[src/rtl/fetch_sequencer.sv]
// fetch_sequencer: sequential instruction fetch front-end in front of a
// combinational 2^14 x 32-bit instruction ROM. It delivers one instruction per
// cycle through a valid/ready slot and supports redirects (branch/jump), halt
// and resume.
//
// Optional feature: `FETCH_SEQ_ALIGN_CHK_EN
//   defined   : a redirect to a non word-aligned target enters FAULT. FAULT is
//               left only through rst.
//   undefined : there is no FAULT state, fault is tied to 0, and the low two
//               bits of redirect_pc are dropped.
//
// Ports
//   clk, rst        clock; synchronous active-high reset
//   start           level: start/resume fetching from IDLE or HALT
//   halt_req        level: stop once the pending output instruction is gone
//   redirect_valid  one-cycle strobe that loads redirect_pc into the PC
//   redirect_pc     redirect target byte address
//   rom_addr        ROM word address, always pc[15:2]
//   rom_data        ROM word for rom_addr, same cycle
//   inst, inst_pc   registered instruction and its byte address
//   inst_valid      output slot occupied
//   inst_ready      decode accepts; a transfer is inst_valid && inst_ready
//   busy            1 in RUN
//   fault           1 in FAULT
module fetch_sequencer #(
  parameter logic [15:0] RESET_PC = 16'h0000
) (
  input  logic        clk,
  input  logic        rst,
  input  logic        start,
  input  logic        halt_req,
  input  logic        redirect_valid,
  input  logic [15:0] redirect_pc,
  output logic [13:0] rom_addr,
  input  logic [31:0] rom_data,
  output logic [31:0] inst,
  output logic [15:0] inst_pc,
  output logic        inst_valid,
  input  logic        inst_ready,
  output logic        busy,
  output logic        fault
);

  typedef enum logic [1:0] {
    IDLE,
    RUN,
    HALT
`ifdef FETCH_SEQ_ALIGN_CHK_EN
    , FAULT
`endif
  } state_t;

  state_t      state;
  logic [15:0] pc;

  // The slot can take a new word when it is empty or being drained this cycle.
  logic        slot_free;
  logic [15:0] redir_tgt;

  assign slot_free = !inst_valid || inst_ready;
  assign redir_tgt = redirect_pc & 16'hFFFC;
  assign rom_addr  = pc[15:2];
  assign busy      = (state == RUN);
`ifdef FETCH_SEQ_ALIGN_CHK_EN
  assign fault     = (state == FAULT);
`else
  assign fault     = 1'b0;
`endif

  always_ff @(posedge clk) begin
    if (rst) begin
      state      <= IDLE;
      pc         <= RESET_PC;
      inst       <= 32'h0;
      inst_pc    <= 16'h0;
      inst_valid <= 1'b0;
    end else begin
`ifdef FETCH_SEQ_ALIGN_CHK_EN
      if (state == FAULT) begin
        inst_valid <= 1'b0;
      end else if (redirect_valid && (redirect_pc[1:0] != 2'b00)) begin
        // Misaligned target: PC keeps its old value for post-mortem.
        state      <= FAULT;
        inst_valid <= 1'b0;
      end else
`endif
      if (redirect_valid) begin
        // Redirect wins over everything: flush the slot, no fetch this cycle.
        pc         <= redir_tgt;
        inst_valid <= 1'b0;
        if (state == RUN && halt_req) state <= HALT;
      end else begin
        unique case (state)
          IDLE: if (start) state <= RUN;
          HALT: if (start && !halt_req) state <= RUN;
          RUN: begin
            if (slot_free) begin
              if (halt_req) begin
                state      <= HALT;
                inst_valid <= 1'b0;
              end else begin
                inst       <= rom_data;
                inst_pc    <= pc;
                inst_valid <= 1'b1;
                pc         <= pc + 16'd4;  // wraps modulo 2^16
              end
            end
          end
          default: state <= IDLE;
        endcase
      end
    end
  end

endmodule

[config.mk]
export PLATFORM = ihp-sg13g2
export DESIGN_NAME = fetch_sequencer
export DESIGN_NICKNAME = d
export VERILOG_FILES = /design/src/rtl/fetch_sequencer.sv
export SDC_FILE = /design/constraint.sdc
export NUM_CORES = 1
export LEC_CHECK = 0
export BUFFER_PORTS_ARGS = -buffer_cell sg13g2_buf_4
export CORE_AREA = 18 18 149 120
export CTS_CLUSTER_SIZE = 6
export DETAILED_ROUTE_END_ITERATION = 10
export DIE_AREA = 0 0 167 138
export PLACE_DENSITY_LB_ADDON = 0.05
export SLEW_MARGIN = 20
export SYNTH_ARGS = -nofsm -noshare
export SYNTH_HDL_FRONTEND = slang
export SYNTH_SLANG_ARGS = --single-unit
[constraint.sdc]
create_clock -name clk -period 1.3 [get_ports clk]
set_input_delay 0.13 -clock clk [delete_from_list [all_inputs] [get_ports clk]]
set_output_delay 0.13 -clock clk [all_outputs]
set_load 0.01 [all_outputs]
==> results of run 1 <==
==> cells in the mapped netlist, drive strengths merged (2+ instances only) <==
master	count	area [µm²]
or4	2	29.0
xnor2	4	58.1
nor2b	3	30.8
and2	3	27.2
or2	8	72.6
nand4	4	43.5
and4	7	102
nor4	14	240
o21ai	11	99.8
inv	11	59.9
nand3	7	63.5
dfrbpq	63	3090
nor2	12	87.1
and3	4	50.8
nand2	96	697
nor3	5	45.4
a21oi	60	582
buf	26	229
==> cell families after synthesis <==
logic type	synth area share
compound gates	0.125
xor+xnor	0.0102
buf+inv	0.0509
flops	0.544
mux	0.00320
other cells	0.00256
simple gates	0.264
==> per-stage QoR <==
stage,cells,area [µm²],setup WS [ns],total power (µW)
after floorplan,410,6130,0.185,2900
after global placement,546,7940,0.0920,3110
after detailed placement,546,7940,0.0554,3110
after CTS,603,8980,0.0374,4670
after global routing,607,9060,0.00872,4820
final,607,9060,0.117,4650
==> worst max-delay path by stage <==
stage,startpoint,to,cells past startpoint
floorplan,state[1],pc[13],6
global placement,state[1],inst_pc[11],6
CTS,state[1],inst[8],6
detailed placement,state[1],inst_pc[6],6
global route,inst_valid,inst[8],6
finish,state[1],inst[8],6
==> flip-flops by register name (all words and copies together) (netlist names) <==
name / count
inst_valid: 1
inst: 32
inst_pc: 14
pc: 14
state: 2
==> layer usage <==
layer,GRT usage,wire length [µm],up-vias
Metal1,-,-,1677
Metal2,0.217,7710,1402
Metal3,0.127,5960,74
Metal4,0,352,0
Metal5,0,0,-
==> worst max-delay path: stages, from the launching register on <==
cell	delay [ns]
dfrbpq_1	0.22
nand2b_2	0.17
or4_1	0.30
buf_4	0.13
buf_2	0.11
nand2_1	0.06
a21oi_1	0.07
==> layout by cell type, fill, tap and decap left out <==
| master | instances |
|---|---|
| o21ai_1 | 11 |
| nand3_1 | 7 |
| a22oi_1 | 1 |
| or4_1 | 2 |
| tiehi | 63 |
| buf_2 | 7 |
| buf_1 | 39 |
| nor3_1 | 5 |
| mux2_1 | 1 |
| or2_1 | 8 |
| dfrbpq_1 | 63 |
| and2_1 | 3 |
| nand2_1 | 96 |
| nor4_1 | 5 |
| nor2b_2 | 1 |
| nor2b_1 | 2 |
| tielo | 3 |
| nor2_1 | 12 |
| nand4_1 | 4 |
| buf_4 | 117 |
| nand2b_2 | 1 |
| and3_1 | 4 |
| a21oi_2 | 7 |
| buf_8 | 17 |
| a21oi_1 | 53 |
| xnor2_1 | 4 |
| and4_1 | 7 |
| nor4_2 | 9 |
| inv_1 | 12 |
| dlygate4sd3_1 | 42 |
| a221oi_1 | 1 |
==> power breakdown <==
part / internal (µW) / switching [µW]
logic: 256 / 192
clock network: 927 / 547
registers: 2690 / 33.9
==> timing repair <==
item,in CTS,in global routing
hold endpoints to repair,38,3
endpoints found under the setup margin,0,37
resized for setup,0,4
hold buffers,39,3
setup buffers,0,1
==> cell type report <==
| type | count | area share |
|---|---|---|
| sequential | 63 | 0.341 |
| timing repair buffer | 205 | 0.302 |
| multi-input combinational | 244 | 0.254 |
| tie | 66 | 0.0529 |
| clock buffer | 17 | 0.0433 |
| inverter | 11 | 0.00661 |
| clock inverter | 1 | 0.000601 |
==> impl_results.md, run 1 <==
- Status: complete, but fails checks
- Failing checks: max-fanout violations
- Die width: 167 µm
- Hold wc startpoint: redirect_pc[4]
- Clk sinks: 63
- Yosys cell types: 30
- Synth warnings: 1
- Site Rows: 26
- DR WL/cell: 23.1 µm
- Antenna-violating nets left: 0
- Seq/Total Area, Yosys: 0.544
- Area of the multi-input gates: 2300 µm²
- Hold WC Path Type: input pin to register
- Final setup vio count: 0
- F_max: 0.845 GHz
- Critical Path Sink Type: register
- Die Y: 138 µm
- Unrepaired setup endpoints after global routing: no
- Largest net degree at the start of global routing: 17
- CP Data Arrival Time: 1.39 ns
- I/O pins: 119
- DR pass1 iterations: 4
- Core ar.: 12800 µm²
- Min Tclk post-route: 1.18 ns
- Clk slew on worst S/H paths: 0.03 ns
- Initial antenna violation count: 0
- RR Startpoint: state[1]
- Hpwl dp: 10400 µm
- Clk_skew: 0.00422 ns
- CTS max path bufs: 2
- GRT Total Usage: 0.0832
- Avg Inst Size Synth: 16.4 µm²
- Pleak: 0.312 µW
- Post-Syn Area: 5670 µm²
- End of the worst hold path: pc[4]
- Worst hold slack: 0.0308 ns
- Pins Over Slew Limit: 0
- Via count: 3153
- Cell count after synthesis: 346
- Post-route clock period utilization: 0.910
- Final core occ: 0.706
- Via-per-instance ratio: 5.19
- WHS Path Cells: 3
- End of the worst register-to-register path: inst[8]
- Worst path required time: 1.50 ns
- Port Buf Inserts: 113
- WL final: 14000 µm
- Power Density: 513 nW/µm²
- Root cell of the clock tree: buf_4
- # diodes: 0
- Total grt overflow: 0
- Maximum VDD drop: 13.4 mV
- R2R depth: 6
- FF+latch area: 3090 µm²
- Vias in the first global route: 3239
- Synthesized flop and latch total: 63
- Global-route wire length before repair: 21600 µm
- Worst rel slew slack: 0.920
- Register-to-register setup slack: 0.12 ns
- Share of cells above drive strength 1: 0.262
- CTS buffer count: 17
- Max Cap Viol: 0
- CP Class: register to register
- Post-synth top flop: dfrbpq_1
- Skew-Pair Late Insertion Delay: 0.33 ns
- CTS tree: done
- Tapcells: 0
- # nets final: 662
- # DRC: 0
- Initial Util: 0.442
- Fillers: 592
- Die area: 23000 µm²
- Max H-tree Level: 4
- Global placement routability congestion: 0.530
- Max-fanout violation count: 1
- CP max FO: 7
- Final hold violations: 0
- Startpoint Class: register
- Tightest Pin Transition: 0.201 ns
- DRT iter0 DRCs: 211
- Setup TNS: 0 ns
- P&R area growth vs syn: 59.8%
Power figures use the tool's default switching activity.
==> run 2, diff against run 1 <==
==> constraint.sdc (replaced) <==
create_clock -name clk -period 1.3 [get_ports clk]
set_input_delay 0.195 -clock clk [delete_from_list [all_inputs] [get_ports clk]]
set_output_delay 0.195 -clock clk [all_outputs]
set_load 0.005 [all_outputs]
==> impl_results.md, run 2 (same netlist as run 1, synthesis figures left out) <==
- Gate power share: 0.075 (was 0.096)
- Post-route clock period utilization: 0.918 (was 0.910)
- F_max: 0.838 GHz (was 0.845 GHz)
- # nets final: 611 (was 662)
- Largest net degree at the start of global routing: 17 (unchanged)
- Wl on Metal2: 6690 µm (was 7710 µm)
- Worst path required time: 1.50 ns (about the same)
- Initial Util: 0.442 (unchanged)
- Status: complete, but fails checks (unchanged)
- CP bufs+invs: 2 (unchanged)
- Most common cell after layout, fill and taps aside: buf_4 (unchanged)
- Hpwl dp: 10300 µm (was 10400 µm)
- Startpoint Class: register (unchanged)
- CTS buffer count: 17 (unchanged)
- Fillers: 659 (was 592)
- Total Power: 4540 µW (was 4650 µW)
- Final hold violations: 0 (unchanged)
- Pins Over Slew Limit: 0 (unchanged)
- Tightest Pin Transition: 0.203 ns (was 0.201 ns)
- CTS tree: done (unchanged)
- Vias in the first global route: 3080 (was 3239)
- Pleak: 0.340 µW (was 0.312 µW)
- Global placement routability congestion: 0.530 (unchanged)
- Crit path max-delay cell type: dfrbpq_1 (was or4_1)
- Clk sinks: 63 (unchanged)
- CP delay by family, top: simple AND/OR/NAND/NOR gates (unchanged)
- DR WL Metal4: 160 µm (was 352 µm)
- DR WL/cell: 23.1 µm (about the same)
- Post-Layout Cell Count: 556 (was 607)
- # diodes: 0 (unchanged)
- Setup ws final: 0.107 ns (was 0.117 ns)
- Min Tclk post-route: 1.19 ns (was 1.18 ns)
- Via-per-instance ratio: 5.24 (was 5.19)
- WL final: 12900 µm (was 14000 µm)
- Die Y: 138 µm (unchanged)
- I/O pins: 119 (unchanged)
- Die width: 167 µm (unchanged)
- Site Rows: 26 (unchanged)
- Clk_skew: 0.00391 ns (was 0.00422 ns)
- Setup WS pre-CTS: 0.0292 ns (was 0.0554 ns)
- Max Cap Viol: 0 (unchanged)
- Initial antenna violation count: 0 (unchanged)
- Max-fanout violation count: 1 (unchanged)
- Routed length on Metal3: 6000 µm (was 5960 µm)
- Share of cells above drive strength 1: 0.284 (was 0.262)
- Power Density: 547 nW/µm² (was 513 nW/µm²)
- Biggest regs: inst: 32 flops, inst_pc: 14 flops, pc: 14 flops (unchanged)
- Total grt overflow: 0 (unchanged)
- Top routing layer in use: Metal4 (unchanged)
- Most frequent cells in the layout: 116 x buf_4, 96 x nand2_1, 63 x dfrbpq_1, 63 x tiehi, 53 x a21oi_1 (was 117 x buf_4, 96 x nand2_1, 63 x dfrbpq_1, 63 x tiehi, 53 x a21oi_1)
- Largest Register: inst (unchanged)
- CP cell instances: nand2b_2, nor4_2, buf_4, buf_1, nand2_1, a21oi_1 (was nand2b_2, or4_1, buf_4, buf_2, nand2_1, a21oi_1)
- Hold buffers post-CTS: 0 (was 39)
- Placed insts: 538 (was 546)
- Skew-Pair Late Insertion Delay: 0.33 ns (about the same)
- Core ar.: 12800 µm² (unchanged)
- Maximum VDD drop: 11.9 mV (was 13.4 mV)
- Max H-tree Level: 4 (unchanged)
- Failing checks: max-fanout violations (unchanged)
- Switching Fraction: 0.161 (was 0.166)
- Die area: 23000 µm² (unchanged)
- Placed cell areas: 7870 µm² (was 7940 µm²)
- Antenna-violating nets left: 0 (unchanged)
- Critical Path Sink Type: register (unchanged)
- P&R area growth vs syn: 46.1% (was 59.8%)
- CP Class: register to register (unchanged)
- # DRC: 0 (unchanged)
- GRT Total Usage: 0.0792 (was 0.0832)
- Worst rel slew slack: 0.919 (was 0.920)
- P_int: 3810 µW (was 3880 µW)
- # resized after CTS: 0 (unchanged)
- Design area: 8290 µm² (was 9060 µm²)
- Seq pwr share: 0.602 (was 0.586)
- CP Data Arrival Time: 1.39 ns (about the same)
- Port Buf Inserts: 113 (unchanged)
- CP max FO: 7 (unchanged)
- Sw Pwr: 730 µW (was 772 µW)
- Hold WC Path Type: input pin to register (unchanged)
- Max reg flops: 32 (unchanged)
- Tapcells: 0 (unchanged)
- Clk slew on worst S/H paths: 0.03 ns (about the same)
- Worst path max stage delay: 0.22 ns (was 0.30 ns)
- DR pass1 iterations: 4 (unchanged)
- Final setup vio count: 0 (unchanged)
- CTS max path bufs: 2 (unchanged)
- Global-route wire length before repair: 20500 µm (was 21600 µm)
- DRT iter0 DRCs: 138 (was 211)
- Clk pwr share: 0.323 (was 0.317)
- Root cell of the clock tree: buf_4 (unchanged)
- Post-CTS setup repair buffer count: 0 (unchanged)
- Via count: 2914 (was 3153)
==> run 2: through the flow <==
step,util,hold slack [ns],setup TNS (ns)
floorplan,-,0.285,0
global placement,0.613,0.289,0
detailed placement,0.613,0.292,0
CTS,0.644,0.0179,0
global route,0.646,0.00733,-0.000518
finish,0.646,0.0311,0
==> run 2: tightest hold or removal path: cells and delay by family <==
family	cells	cell delay, ns
buffers and inverters	1	0.06
AND/OR/NAND/NOR	1	0.03
AO/OA/AOI/OAI	1	0.04
==> run 2: power by group through the flow <==
stage          registers (µW)  clock network, µW  logic, µW
2_1_floorplan            2750                  0        142
3_3_place_gp             2760                  0        333
3_5_place_dp             2760                  0        337
4_1_cts                  2730               1500        339
5_1_grt                  2740               1610        377
6_report                 2730               1460        340
==> run 2: routing by layer <==
metal	vias to the layer above	track usage
Metal5	-	0
Metal4	0	0
Metal3	41	0.132
Metal2	1302	0.192
Metal1	1571	-
==> run 2: area by class of cell <==
type	instances	area (µm²)	area share
Multi-Input combinational cell	244	2300	0.277
Tie cell	66	479	0.0578
Clock buffer	17	392	0.0473
Timing Repair Buffer	154	1970	0.237
Clock inverter	1	5.44	0.000657
Sequential cell	63	3090	0.372
Inverter	11	59.9	0.00723
==> run 2: path summary, 6_finish.rpt <==
path | from | to | slack, ns | cells after the start
worst max-delay path | state[1] | inst[21] | 0.11 | 6
worst min-delay path | rom_data[7] | inst[7] | 0.03 | 3
worst max register to register | state[1] | inst[21] | 0.11 | 6
worst min register to register | inst[7] | inst[7] | 0.30 | 2
==> run 3, diff against run 2 <==
Settings changed: CORE_AREA 18 18 149 120 to 18 18 126 129, DIE_AREA 0 0 167 138 to 0 0 144 147.
==> impl_results.md, run 3 (same netlist as run 1, synthesis figures left out) <==
- Design area: 8370 µm² (was 8290 µm²)
- Maximum VDD drop: 4.42 mV (was 11.9 mV)
- Via count: 2854 (was 2914)
- Most common cell after layout, fill and taps aside: buf_4 (unchanged)
- Most frequent cells in the layout: 114 x buf_4, 96 x nand2_1, 63 x dfrbpq_1, 63 x tiehi, 53 x a21oi_1 (was 116 x buf_4, 96 x nand2_1, 63 x dfrbpq_1, 63 x tiehi, 53 x a21oi_1)
- Max Cap Viol: 0 (unchanged)
- Biggest regs: inst: 32 flops, inst_pc: 14 flops, pc: 14 flops (unchanged)
- Final setup vio count: 0 (unchanged)
- Share of cells above drive strength 1: 0.277 (was 0.284)
- DRT iter0 DRCs: 129 (was 138)
- Wl on Metal2: 7210 µm (was 6690 µm)
- Top routing layer in use: Metal4 (unchanged)
- Global placement routability congestion: 0.556 (was 0.530)
- Clk sinks: 63 (unchanged)
- Startpoint Class: register (unchanged)
- Hpwl dp: 10200 µm (was 10300 µm)
- # nets final: 621 (was 611)
- Initial Util: 0.481 (was 0.442)
- F_max: 0.864 GHz (was 0.838 GHz)
- CP Class: register to register (unchanged)
- Setup TNS: 0 ns (unchanged)
- # resized after CTS: 0 (unchanged)
- Hold WC Path Type: input pin to register (unchanged)
- Max reg flops: 32 (unchanged)
- DR WL Metal4: 92 µm (was 160 µm)
- WL final: 12600 µm (was 12900 µm)
- Tightest Pin Transition: 0.258 ns (was 0.203 ns)
- Largest Register: inst (unchanged)
- Die width: 144 µm (was 167 µm)
- Site Rows: 29 (was 26)
- Core ar.: 11800 µm² (was 12800 µm²)
- Antenna-violating nets left: 0 (unchanged)
- Die area: 21200 µm² (was 23000 µm²)
- Min Tclk post-route: 1.16 ns (was 1.19 ns)
- # diodes: 0 (unchanged)
- Register-to-register setup slack: 0.14 ns (was 0.11 ns)
- DR WL/cell: 22.2 µm (was 23.1 µm)
- Tapcells: 0 (unchanged)
- Power Density: 543 nW/µm² (was 547 nW/µm²)
- Critical Path Sink Type: register (unchanged)
- Port Buf Inserts: 113 (unchanged)
- Post-CTS setup repair buffer count: 0 (unchanged)
- # DRC: 0 (unchanged)
- Pins Over Slew Limit: 0 (unchanged)
- Worst rel slew slack: 0.897 (was 0.919)
- DR pass1 iterations: 5 (was 4)
- Via-per-instance ratio: 5.04 (was 5.24)
- Status: complete, but fails checks (unchanged)
- Vias in the first global route: 3082 (was 3080)
- Max H-tree Level: 4 (unchanged)
- GRT Total Usage: 0.0844 (was 0.0792)
- Initial antenna violation count: 0 (unchanged)
- Die Y: 147 µm (was 138 µm)
- Routed length on Metal3: 5280 µm (was 6000 µm)
- Max-fanout violation count: 1 (unchanged)
- Worst path required time: 1.51 ns (was 1.50 ns)
- Pleak: 0.268 µW (was 0.340 µW)
- CP max FO: 8 (was 7)
- CTS tree: done (unchanged)
- Root cell of the clock tree: buf_4 (unchanged)
- Failing checks: max-fanout violations (unchanged)
- CTS max path bufs: 2 (unchanged)
- Clk_skew: 0.00265 ns (was 0.00391 ns)
- CP Data Arrival Time: 1.36 ns (was 1.39 ns)
- Unrepaired setup endpoints after global routing: no
- CTS buffer count: 17 (unchanged)
- Placed cell areas: 7960 µm² (was 7870 µm²)
- I/O pins: 119 (unchanged)
- Clk slew on worst S/H paths: 0.03 ns (about the same)
- Global-route wire length before repair: 20100 µm (was 20500 µm)
- Final hold violations: 0 (unchanged)
- Largest net degree at the start of global routing: 17 (unchanged)
- Total grt overflow: 0 (unchanged)
- Post-route clock period utilization: 0.890 (was 0.918)
- Skew-Pair Late Insertion Delay: 0.33 ns (about the same)
- P&R area growth vs syn: 47.6% (was 46.1%)
run 3: changes by cell type in the layout (fill, tap and decap cells not counted):
| cell | previous run | this run |
|---|---|---|
| buf_1 | 31 | 39 |
| buf_2 | 8 | 9 |
| buf_4 | 116 | 114 |
| buf_8 | 16 | 18 |
| dlygate4sd3_1 | 0 | 1 |
| nand2b_1 | 0 | 1 |
| nand2b_2 | 1 | 0 |
| nor4_1 | 5 | 6 |
| nor4_2 | 9 | 8 |
run 3: repair_timing:
| action | 4_1_cts | 5_1_grt |
|---|---|---|
| hold endpoints to repair | 0 | 1 |
| endpoints found under the setup margin | 0 | 0 |
| hold buffers | 0 | 1 |
run 3: report_power, final:
group,switching (µW),internal [µW]
combinational,159,192
clock,543,927
sequential,33.8,2690
total,737,3810
run 3: worst max-delay path, stage by stage, from the launching register on:
cell      delay (ns)
dfrbpq_1        0.17
nand2b_1        0.15
nor4_2          0.28
buf_2           0.21
and4_1          0.19
nor4_2          0.04
run 3: metal layers:
layer / global-route usage / vias up
Metal5: 0 / -
Metal4: 0 / 0
Metal3: 0.127 / 23
Metal1: - / 1598
Metal2: 0.223 / 1233
run 3: stage by stage:
| step | setup WS, ns | hold slack (ns) | power, µW | utilization | std cells |
|---|---|---|---|---|---|
| global route | 0.0275 | 0.0103 | 4700 | 0.710 | 566 |
| detailed placement | 0.154 | 0.292 | 3100 | 0.675 | 547 |
| finish | 0.143 | 0.0347 | 4550 | 0.710 | 566 |
| CTS | 0.140 | 0.00365 | 4580 | 0.709 | 565 |
| global placement | 0.174 | 0.287 | 3090 | 0.675 | 547 |
| floorplan | 0.185 | 0.285 | 2890 | - | 410 |
run 3: layout make-up:
cell class | count | area [µm²]
Clock inverter | 1 | 5.44
Tie cell | 66 | 479
Multi-Input combinational cell | 244 | 2280
Inverter | 11 | 59.9
Clock buffer | 17 | 392
Fill cell | 590 | 3410
Sequential cell | 63 | 3090
Timing Repair Buffer | 164 | 2070
run 3: path summary, 6_finish.rpt:
check / end / cells past startpoint / start
setup reg to reg: pc[10] / 5 / state[1]
setup / recovery: pc[10] / 5 / state[1]
hold reg to reg: inst[29] / 2 / inst[29]
hold / removal: inst[16] / 3 / rom_data[16]
